$ cat config.mk
export PLATFORM = ihp-sg13g2
export DESIGN_NAME = axi_stream_packet_gen
export DESIGN_NICKNAME = d
export VERILOG_FILES = /design/src/rtl/axi_stream_packet_gen.sv
export SDC_FILE = /design/constraint.sdc
export NUM_CORES = 1
export LEC_CHECK = 0
export BUFFER_PORTS_ARGS = -buffer_cell sg13g2_buf_2
export CORE_ASPECT_RATIO = 1.75
export CORE_MARGIN = 22
export CORE_UTILIZATION = 64
export DETAILED_ROUTE_END_ITERATION = 16
export GPL_TIMING_DRIVEN = 0
export PLACE_DENSITY = 0.92
export SYNTH_ARGS = -nofsm -noshare
export SYNTH_HDL_FRONTEND = slang
export SYNTH_SLANG_ARGS = --single-unit
export TNS_END_PERCENT = 5
$ cat constraint.sdc
create_clock -name clk -period 5.44 [get_ports clk]
set_clock_uncertainty 0.05 [all_clocks]
set_input_delay 0.544 -clock clk [delete_from_list [all_inputs] [get_ports clk]]
set_output_delay 0.544 -clock clk [all_outputs]
set_load 0.02 [all_outputs]
$ cat src/rtl/axi_stream_packet_gen.sv
// Byte-wide AXI-Stream test frame source: emits num_frames frames of frame_len bytes
// with pattern (frame + byte) mod 256, honouring backpressure and a programmable gap.
module axi_stream_packet_gen #(
  parameter int unsigned LEN_W = 16,
  parameter int unsigned CNT_W = 16
) (
  input  logic             clk,
  input  logic             rst_n,
  input  logic             start,
  input  logic [CNT_W-1:0] num_frames,
  input  logic [LEN_W-1:0] frame_len,
  input  logic [7:0]       ifg,
  output logic [7:0]       m_axis_tdata,
  output logic             m_axis_tvalid,
  input  logic             m_axis_tready,
  output logic             m_axis_tlast,
  output logic             busy,
  output logic             done,
  output logic [CNT_W-1:0] frames_sent
);

  typedef enum logic [1:0] {S_IDLE, S_SEND, S_GAP, S_DONE} state_t;

  state_t state_q, state_d;

  logic [LEN_W-1:0] len_q, len_d, k_q, k_d;
  logic [CNT_W-1:0] num_q, num_d, f_q, f_d, sent_d;
  logic [7:0]       ifg_q, ifg_d, gap_q, gap_d;
  logic [7:0]       tdata_d;
  logic             tvalid_d, tlast_d, busy_d, done_d;
  logic             accept, xfer, last_xfer, final_frame;

  assign accept      = (state_q == S_IDLE) && start;
  assign xfer        = m_axis_tvalid && m_axis_tready;
  assign last_xfer   = xfer && m_axis_tlast;
  assign final_frame = (CNT_W'(f_q + CNT_W'(1)) == num_q);

  // State register
  always_ff @(posedge clk or negedge rst_n) begin
    if (!rst_n) state_q <= S_IDLE;
    else        state_q <= state_d;
  end

  // Next-state logic; a zero-frame run passes through GAP so done lands one cycle later
  always_comb begin
    state_d = state_q;
    case (state_q)
      S_IDLE: begin
        if (start) state_d = (num_frames != '0) ? S_SEND : S_GAP;
      end
      S_SEND: begin
        if (last_xfer) begin
          if (final_frame)        state_d = S_DONE;
          else if (ifg_q == 8'd0) state_d = S_SEND;
          else                    state_d = S_GAP;
        end
      end
      S_GAP: begin
        if (f_q == num_q)        state_d = S_DONE;
        else if (gap_q <= 8'd1)  state_d = S_SEND;
      end
      S_DONE:  state_d = S_IDLE;
      default: state_d = S_IDLE;
    endcase
  end

  // Next values for counters and registered outputs
  always_comb begin
    len_d  = len_q;
    num_d  = num_q;
    ifg_d  = ifg_q;
    k_d    = k_q;
    f_d    = f_q;
    sent_d = frames_sent;
    gap_d  = gap_q;
    if (accept) begin
      len_d  = (frame_len == '0) ? LEN_W'(1) : frame_len;
      num_d  = num_frames;
      ifg_d  = ifg;
      k_d    = '0;
      f_d    = '0;
      sent_d = '0;
    end else if (last_xfer) begin
      k_d    = '0;
      f_d    = CNT_W'(f_q + CNT_W'(1));
      sent_d = CNT_W'(frames_sent + CNT_W'(1));
    end else if (xfer) begin
      k_d    = LEN_W'(k_q + LEN_W'(1));
    end
    if (state_q == S_GAP)      gap_d = 8'(gap_q - 8'd1);
    else if (state_d == S_GAP) gap_d = ifg_d;

    tvalid_d = (state_d == S_SEND);
    tdata_d  = tvalid_d ? 8'(8'(f_d) + 8'(k_d)) : 8'd0;
    tlast_d  = tvalid_d && (k_d == LEN_W'(len_d - LEN_W'(1)));
    busy_d   = (state_d == S_SEND) || (state_d == S_GAP);
    done_d   = (state_d == S_DONE);
  end

  // Datapath and output registers
  always_ff @(posedge clk or negedge rst_n) begin
    if (!rst_n) begin
      len_q         <= '0;
      num_q         <= '0;
      ifg_q         <= '0;
      k_q           <= '0;
      f_q           <= '0;
      gap_q         <= '0;
      frames_sent   <= '0;
      m_axis_tdata  <= '0;
      m_axis_tvalid <= 1'b0;
      m_axis_tlast  <= 1'b0;
      busy          <= 1'b0;
      done          <= 1'b0;
    end else begin
      len_q         <= len_d;
      num_q         <= num_d;
      ifg_q         <= ifg_d;
      k_q           <= k_d;
      f_q           <= f_d;
      gap_q         <= gap_d;
      frames_sent   <= sent_d;
      m_axis_tdata  <= tdata_d;
      m_axis_tvalid <= tvalid_d;
      m_axis_tlast  <= tlast_d;
      busy          <= busy_d;
      done          <= done_d;
    end
  end

endmodule

======== Yosys cells after proc, flatten, opt, wreduce, memory -nomap -nowiden ========
Cells that the tools add are included.
word-level totals
  flip-flop bits (word level) ............. 110
  output and inout port bits .............. 28
cells by class
  add/subtract/negate cells ............... 6
  order comparisons ....................... 1
  eq/ne operators ......................... 9
  mux-type cells .......................... 21
  reduce and logical (&&, ||, !) cells .... 11
operator list
  kind                     number
  $mux W16                 9
  $add A16 B1 Y16 const B  3
  $eq A16 B16 Y1           3
  $mux W8                  4
  $logic_not A16 Y1        1
  $reduce_bool A16 Y1      1
  $sub A16 B1 Y16 const B  1
  $mux W2                  7
  $add A8 B8 Y8            1
  $eq A2 B2 Y1 const B     4
  $le A8 B1 Y1 const B     1
  $logic_not A8 Y1         1
  $pmux W2 S4              1
  $sub A8 B1 Y8 const B    1
  $eq A2 B1 Y1 const B     2
  $logic_and A1 B1 Y1      4
  $reduce_bool A2 Y1       2
  $logic_not A2 Y1         1
  $logic_or A1 B1 Y1       1

======== Logic depth before layout (Yosys ltp) ========
Gate-level depths: netlist (run 1).
  word-level depth ........................ 8
  gate-level depth with buffers ........... 13

======== Least setup slack after synthesis (run 1) ========
No wires, ideal clock.
  kind .................................... in2reg
  from .................................... input port m_axis_tready
  to ...................................... register frames_sent[15]
  library setup time ...................... 0.120 ns
  arrival ................................. 2.009 ns
  required time ........................... 5.270 ns
  path slack .............................. 3.260 ns
  stages on the path ...................... 13
  cells stage by stage .................... buf_8 and3_1 buf_2 and4_1 buf_2 and4_1 buf_2 and4_2 nand3_1 nor2_2 nand4_1 xor2_1 nor2_2
between the ends
  word-level cells in the longest chain between the ends .. 3
ends and longest elaborated chain
  what                          RTL line  text
  start, declared               15        input logic m_axis_tready,
  $logic_and A1 B1 Y1           34        assign xfer = m_axis_tvalid && m_axis_tready;
  $logic_and A1 B1 Y1           35        assign last_xfer = xfer && m_axis_tlast;
  $reduce_bool A2 Y1 (no line)  -
  end signal, assigned          122       frames_sent <= sent_d;
  end, declared                 19        output logic [CNT_W-1:0] frames_sent
Every way passes these cells.
A chain may end at the register's enable or synchronous reset.

======== Worst setup path in the final report (run 1) ========
  from .................................... register state_q[1]
  to ...................................... register m_axis_tlast
between the ends
  word-level cells in the longest chain between the ends .. 6
ends and longest elaborated chain
  what                    RTL line  text
  start, declared         24        state_t state_q, state_d;
  start signal, assigned  41        else state_q <= state_d;
  $logic_not A2 Y1        33        assign accept = (state_q == S_IDLE) && start;
  $logic_and A1 B1 Y1     33
  $mux W16                76        if (accept) begin
  net len_d[0]            26        logic [LEN_W-1:0] len_q, len_d, k_q, k_d;
  $sub A16 B1 Y16         95        tlast_d = tvalid_d && (k_d == LEN_W'(len_d - LEN_W'(1)));
  $eq A16 B16 Y1          95
  $logic_and A1 B1 Y1     95
  net tlast_d             30        logic tvalid_d, tlast_d, busy_d, done_d;
  end signal, assigned    125       m_axis_tlast <= tlast_d;
  end, declared           16        output logic m_axis_tlast,
The timed path passes the listed nets, and every way through them passes these cells.

==> metrics.md, run 1 <==
| Metric | Value |
|---|---|
| CP Cell Sequence | `nor2_2 -> nand2_2 -> buf_2 -> buf_1 -> buf_2 -> buf_1 -> buf_2 -> buf_1 -> o21ai_1 -> a22oi_1 -> nor3_1 -> nand4_1 -> nor4_2` |
| Worst r2r path cells | `13` |
| Share of cells above drive strength 1 | `around 16%` |
| Sequential area share after synthesis | `46.0%` |
| Hold Violations, Final | `0` |
| Worst slew margin | `between 80 and 90%` |
| Worst path slowest cell | `dfrbpq_1` |
| Pre-CTS setup slack | `approximately 2.7 ns` |
| Final setup viols | `0` |
| Per-cell routed wire length | `a little under 30 µm` |
| CTS tree | `built` |
| Hpwl dp | `approximately 19000 µm` |
| Placed Area | `~13000 µm²` |
| Max IR drop VDD | `1610 µV` |
| Clk sinks | `110` |
| Max incr delay on CP | `0.21 ns` |
| Rows | `47` |
| Status | `finished with violations` |
| Final Max Tran Viols | `0` |
| Placed insts | `796` |
| Syn nets | `between 700 and 800` |
| Final #Nets | `between 800 and 900` |
| Final wirelength | `roughly 24000 µm` |
| CTS H-tree lvls | `4` |
| Setup tns final | `0 ns` |
| #FFs+latches synth | `110` |
| Area grow syn2layout | `14.2%` |
| IO Pins | `72` |
| Via count | `~5.6k` |
| CTS Buffer Depth | `2` |
| WP data required | `about 5.5 ns` |
| Sequential cell area | `~5400 µm²` |
| Tapcells | `0` |
| Crit path depth | `13` |
| Commonest non-fill, non-tap cell in the layout | `dfrbpq_1` |
| CP arrival | `around 2.7 ns` |
| Largest net degree at the start of global routing | `17` |
| Design Area, Final | `between 10000 and 15000 µm²` |
| Wire length on Metal2 | `between 10000 and 15000 µm` |
| Violated checks | `max-fanout violations` |
| CTS Buf Count | `17` |
| Vias/cell | `a little under 7` |
| Vias in the first global route | `5333` |
| Max-fanout violation count | `1` |
| Final worst-path setup slack | `2.86 ns` |
| CP max FO | `8` |
| Antenna fix cells | `0` |
| ANT nets after route | `0` |
| Worst min path class | `reg -> reg` |
| Final Hold Slack | `roughly 0.26 ns` |
| Crit path capture type | `flop` |
| Final Non-Filler Cells | `approximately 820` |
| Gr ovfl total | `0` |
| Synthesized area | `between 10000 and 15000 µm²` |
| Iter 0 DRT Violations | `roughly 440` |
| Static Leak | `between 0.3 and 0.4 µW` |
| Hold depth | `1` |
| Tot GR Track Use | `between 10% and 20%` |
| Clk pin slew, worst setup/hold paths | `about 0.030 ns` |
| PD cells | `around 160 nW/µm²` |
| Die height | `223 µm` |
| Slew @ Worst Pin | `about 0.38 ns` |
| DRC | `0` |
| Multi-input logic area | `5700 µm²` |
| R2r setup slk | `around 2.9 ns` |
| Post-CTS setup buffer count | `0` |
| Worst-Skew Late Latency | `roughly 0.30 ns` |
| Initial Util | `approximately two thirds` |
| Initial antenna violation count | `0` |
| RSZ-0062 raised after global routing | `false` |
| Core area | `around 18000 µm²` |
| Length of the first detailed-routing pass in iterations | `4` |
| Most frequent cells in the layout | `dfrbpq_1, buf_2, nor2_1, buf_1, mux2_1` |
| Filler cells | `770` |
| Max_cap viols | `0` |
| Mapped Avg Cell Area | `approximately 17 µm²` |
| Port-buffer cells | `69` |
| Hold buffers post-CTS | `0` |
| Post-CTS resize count | `0` |
| Die area | `about 33000 µm²` |
| Startpoint class of the critical path | `flop` |
| Critical path class | `reg -> reg` |
| Buf/Inv on CP | `6` |
| Top_reg_cell synth | `dfrbpq_1` |
| Final min period | `2.58 ns` |
| Fin crit share | `47.4%` |
| Routability cong. | `between 0.5 and 0.6` |
| YS warnings | `1` |
| First-pass GRT wire length | `approximately 37000 µm` |
| Root buf cell | `buf_8` |
| Die Wd | `about 150 µm` |
| Fmax | `slightly below 400 MHz` |
| Mapped Cells | `~690` |
| Synth cell types | `35` |
| WL Metal3 | `~8400 µm` |
| Delay-heaviest family, CP | `buffers and inverters` |
| Metal4 WL | `2150 µm` |
stage by stage:
stage	power, µW	util, %
3_5_place_dp	1430	69.7
5_1_grt	2150	73.9
3_3_place_gp	1420	68.2
4_1_cts	2090	73.9
6_report	2090	73.9
2_1_floorplan	1340	-
flip-flops by register name (all words and copies together), names as in the netlist, 2 cells and up:
register and count:
num_q 16, gap_q 8, k_q 16, state_q 2, ifg_q 8, frames_sent 16
m_axis_tdata 8, f_q 16, len_q 16
cells by family (layout without fill, tap and decap cells):
kind of cell,after synthesis,after routing,synth area share [%]
AND/OR/NAND/NOR,302,302,24.1
XOR/XNOR,81,81,10.0
AO/OA/AOI/OAI,76,76,7.02
buffers and inverters,71,197,5.22
flip-flops,110,110,46.0
multiplexers,49,49,7.60
synthesized netlist by cell type (3+ instances only):
| cell | number | share of area (%) |
|---|---|---|
| dfrbpq_1 | 110 | 46 |
| nor2_1 | 74 | 4.6 |
| mux2_1 | 49 | 7.6 |
| xor2_1 | 43 | 5.3 |
| xnor2_1 | 38 | 4.7 |
| nand2_1 | 36 | 2.2 |
| nand3_1 | 33 | 2.6 |
| inv_1 | 28 | 1.3 |
| a21oi_1 | 24 | 1.9 |
| nor4_1 | 21 | 2.0 |
| o21ai_1 | 21 | 1.6 |
| nor3_1 | 20 | 1.6 |
| nand2b_1 | 18 | 1.4 |
| buf_1 | 17 | 1.1 |
| and2_1 | 16 | 1.2 |
| buf_2 | 16 | 1.2 |
| nand4_1 | 16 | 1.5 |
| nor2b_1 | 16 | 1.2 |
| a221oi_1 | 13 | 1.6 |
| or2_1 | 10 | 0.78 |
| a21o_1 | 8 | 0.87 |
| and3_1 | 8 | 0.87 |
| and4_1 | 8 | 0.99 |
| nand3b_1 | 7 | 0.76 |
| a22oi_1 | 6 | 0.56 |
| or3_1 | 6 | 0.65 |
| buf_4 | 5 | 0.62 |
| buf_8 | 5 | 1.0 |
| a21oi_2 | 4 | 0.50 |
| nor4_2 | 4 | 0.74 |
| nor2_2 | 3 | 0.28 |
final cells by class:
cell class,instances,share of cell area (%)
multi-input cells,508,42.7
plain buffers,43,3.43
inverters,28,1.14
repair buffers,107,6.75
clock buffers,17,5.61
clock inverters,2,0.0814
flip-flops and latches,110,40.3
path summary, 6_finish.rpt:
path                             from         endpoint
max                        state_q[1]     m_axis_tlast
min                          gap_q[7]         gap_q[7]
max reg2reg                state_q[1]     m_axis_tlast
min reg2reg                  gap_q[7]         gap_q[7]
max in group asynchronous       rst_n  m_axis_tdata[2]
min in group asynchronous       rst_n           f_q[6]
layer usage:
| layer | up-vias | part of all wire [%] | track usage [%] |
|---|---|---|---|
| Metal5 | - | 0.080 | 0 |
| Metal1 | 2714 | - | - |
| Metal4 | 4 | 9.1 | 1.02 |
| Metal2 | 2591 | 55 | 29.9 |
| Metal3 | 295 | 36 | 12.0 |
where the power goes:
group / internal [µW] / switching (µW)
logic: 105 / 146
clock network: 441 / 227
registers: 1150 / 17.2
No activity file was read; power rests on OpenSTA's default activity.
==> inputs of run 2 (changes only) <==
--- a/config.mk
+++ b/config.mk
@@ -8,10 +8,10 @@
 export BUFFER_PORTS_ARGS = -buffer_cell sg13g2_buf_2
 export CORE_ASPECT_RATIO = 1.75
 export CORE_MARGIN = 22
-export CORE_UTILIZATION = 64
+export CORE_UTILIZATION = 59
 export DETAILED_ROUTE_END_ITERATION = 16
 export GPL_TIMING_DRIVEN = 0
-export PLACE_DENSITY = 0.92
+export PLACE_DENSITY = 0.86
 export SYNTH_ARGS = -nofsm -noshare
 export SYNTH_HDL_FRONTEND = slang
 export SYNTH_SLANG_ARGS = --single-unit
==> constraint.sdc (replaced) <==
create_clock -name clk -period 2.4 [get_ports clk]
set_clock_uncertainty 0.05 [all_clocks]
set_input_delay 0.24 -clock clk [delete_from_list [all_inputs] [get_ports clk]]
set_output_delay 0.24 -clock clk [all_outputs]
set_load 0.02 [all_outputs]
==> run 2 against run 1 <==
  * The run still ends with max-fanout violations unresolved
  * Total power grew 130%
  * Clock-buffer cell count stayed put
  * Final cell count is 0.12% lower
==> metrics.md, run 2 (synthesis gave the netlist of run 1 again) <==
| Metric | Value |
|---|---|
| Final Max Tran Viols | `0 (unchanged)` |
| Switch Pwr | `909 µW (+130%)` |
| CTS Buffer Depth | `2 (unchanged)` |
| Die Wd | `150 µm (+2.9%)` |
| PD cells | `356 nW/µm² (+130%)` |
| CP arrival | `2.32 ns (-0.35 ns)` |
| Crit path capture type | `flop` |
| Most used cell, CP | `buf_2` |
| Violated checks | `max-fanout violations` |
| Hold Violations, Final | `0 (unchanged)` |
| Final #Nets | `858 (-0.12%)` |
| Die height | `230 µm (+3.3%)` |
| Hpwl dp | `18200 µm (-2.6%)` |
| ANT nets after route | `0 (unchanged)` |
| Final Util | `68.1% (-5.8 points)` |
| CP max FO | `8 (unchanged)` |
| CTS Buf Count | `17 (unchanged)` |
| Tapcells | `0 (unchanged)` |
| Initial Util | `59.6% (-5.2 points)` |
| Worst slew margin | `84.8% (about the same)` |
| Iter 0 DRT Violations | `381 (-13%)` |
| CTS H-tree lvls | `4 (unchanged)` |
| Vias/cell | `6.84 (-0.56%)` |
| Port-buffer cells | `69 (unchanged)` |
| Clk pin slew, worst setup/hold paths | `0.03 ns (about the same)` |
| Length of the first detailed-routing pass in iterations | `5 (+1)` |
| Buf/Inv on CP | `6 (unchanged)` |
| Rows | `49 (+4.3%)` |
| Sequential fraction of design power | `55.8% (-0.2 points)` |
| Initial antenna violation count | `0 (unchanged)` |
| Startpoint class of the critical path | `flop` |
| Max incr delay on CP | `0.21 ns (about the same)` |
| Comb pwr share | `12.3% (+0.3 points)` |
| First-pass GRT wire length | `36600 µm (-0.25%)` |
| Core area | `19600 µm² (+8.7%)` |
| Worst-Skew Late Latency | `0.30 ns (about the same)` |
| IO Pins | `72 (unchanged)` |
| Fmax | `448 MHz (+15%)` |
| Placed insts | `793 (-0.38%)` |
| Routability cong. | `0.511 (-5.5%)` |
| Static Leak | `0.486 µW (+25%)` |
| Clk sinks | `110 (unchanged)` |
| Fin crit share | `93.1% (+46 points)` |
| RSZ-0062 raised after global routing | `false` |
| Critical path class | `reg -> reg` |
| Hold buffers post-CTS | `0 (unchanged)` |
| Max-fanout violation count | `1 (unchanged)` |
| Die area | `34700 µm² (+6.3%)` |
| Clock power frac | `31.9% (about the same)` |
| Setup tns final | `0 ns (unchanged)` |
| Slew @ Worst Pin | `0.380 ns (-0.000576 ns)` |
| CP Cell Sequence | `nor2_2 -> nand2_2 -> buf_2 -> buf_2 -> buf_2 -> buf_2 -> buf_2 -> buf_2 -> o21ai_1 -> a22oi_1 -> nor3_1 -> nand4_1 -> nor4_2` |
| Delay-heaviest family, CP | `buffers and inverters` |
| Per-cell routed wire length | `29.0 µm (about the same)` |
| Root buf cell | `buf_8` |
| Area grow syn2layout | `14.3% (about the same)` |
| Antenna fix cells | `0 (unchanged)` |
| Via count | `5566 (-0.68%)` |
| Final Non-Filler Cells | `814 (-0.12%)` |
| Largest net degree at the start of global routing | `17 (unchanged)` |
| Final wirelength | `23600 µm (-0.16%)` |
| Max IR drop VDD | `4040 µV (+150%)` |
| Final min period | `2.23 ns (-0.343 ns)` |
| Max_cap viols | `0 (unchanged)` |
| Switching Fraction | `19.1% (+0.43 points)` |
| DRC | `0 (unchanged)` |
| Commonest non-fill, non-tap cell in the layout | `dfrbpq_1` |
| WP data required | `2.49 ns (-3.05 ns)` |
| Tot Pwr | `4760 µW (+130%)` |
| Final setup viols | `0 (unchanged)` |
| Worst min path class | `in -> reg` |
| CTS tree | `built` |
| Tot GR Track Use | `9.52% (-0.57 points)` |
| Worst path slowest cell | `dfrbpq_1` |
| Share of cells above drive strength 1 | `16.5% (+0.88 points)` |
| Gr ovfl total | `0 (unchanged)` |
| Most frequent cells in the layout | `dfrbpq_1, buf_2, nor2_1, mux2_1, buf_1` |
| Power Internal | `3850 µW (+130%)` |
| Vias in the first global route | `5433 (+1.9%)` |
| Status | `finished with violations` |
run 2: cell count changes in the layout (fill, tap and decap cells not counted), sizes merged:
| cell | delta |
|---|---|
| buf | -1 |
run 2: timing repair:
action / 4_1_cts / 5_1_grt
resized for setup: 1 / 5
pin swaps: 1 / 2
setup buffers: 1 / 1
endpoints found under the setup margin: 9 / 10
endpoints found under the hold margin: 0 / 0
run 2: worst paths after layout:
check	from	endpoint	slack, ns	cells past startpoint
max in group asynchronous	rst_n	num_q[5]	1.11	6
setup reg to reg	state_q[0]	m_axis_tlast	0.17	13
setup / recovery	state_q[0]	m_axis_tlast	0.17	13
min in group asynchronous	rst_n	f_q[7]	0.42	3
hold reg to reg	gap_q[7]	gap_q[7]	0.28	1
hold / removal	num_frames[5]	num_q[5]	0.08	3
run 2: per-stage QoR:
step | worst slack, ns | cell area (µm²) | hold slack (ns)
after floorplan | 0.475 | 11700 | 0.221
after global placement | 0.298 | 12300 | 0.237
after detailed placement | -0.141 | 12600 | 0.263
after CTS | 0.0233 | 13400 | 0.0601
after global routing | 0.00896 | 13400 | 0.0579
final | 0.165 | 13400 | 0.0790
run 2: power by group through the flow:
| stage | registers, µW | logic [µW] | clock network, µW |
|---|---|---|---|
| 6_report | 2660 | 587 | 1520 |
| 2_1_floorplan | 2700 | 345 | 0 |
| 4_1_cts | 2660 | 583 | 1540 |
| 5_1_grt | 2660 | 641 | 1590 |
| 3_5_place_dp | 2680 | 577 | 0 |
| 3_3_place_gp | 2680 | 540 | 0 |
run 2: area by class of cell:
cell class,count,area (µm²)
fill,894,6270
multi-input combinational,508,5720
sequential,110,5390
timing repair buffer,106,904
clock buffer,17,749
buffer,43,459
inverter,28,152
clock inverter,2,10.9
run 2: worst reg2reg max path: stages, from the launching register on:
cell	delay [ns]
dfrbpq_1	0.21
nor2_2	0.12
nand2_2	0.12
buf_2	0.12
buf_2	0.15
buf_2	0.13
buf_2	0.14
buf_2	0.13
buf_2	0.16
o21ai_1	0.15
a22oi_1	0.12
nor3_1	0.13
nand4_1	0.14
nor4_2	0.19
run 2: layer usage:
metal	track usage, %	routed length [µm]	up-vias
Metal5	0	0	-
Metal4	0.580	1710	0
Metal3	12.2	8850	274
Metal2	27.1	13100	2577
Metal1	-	-	2715
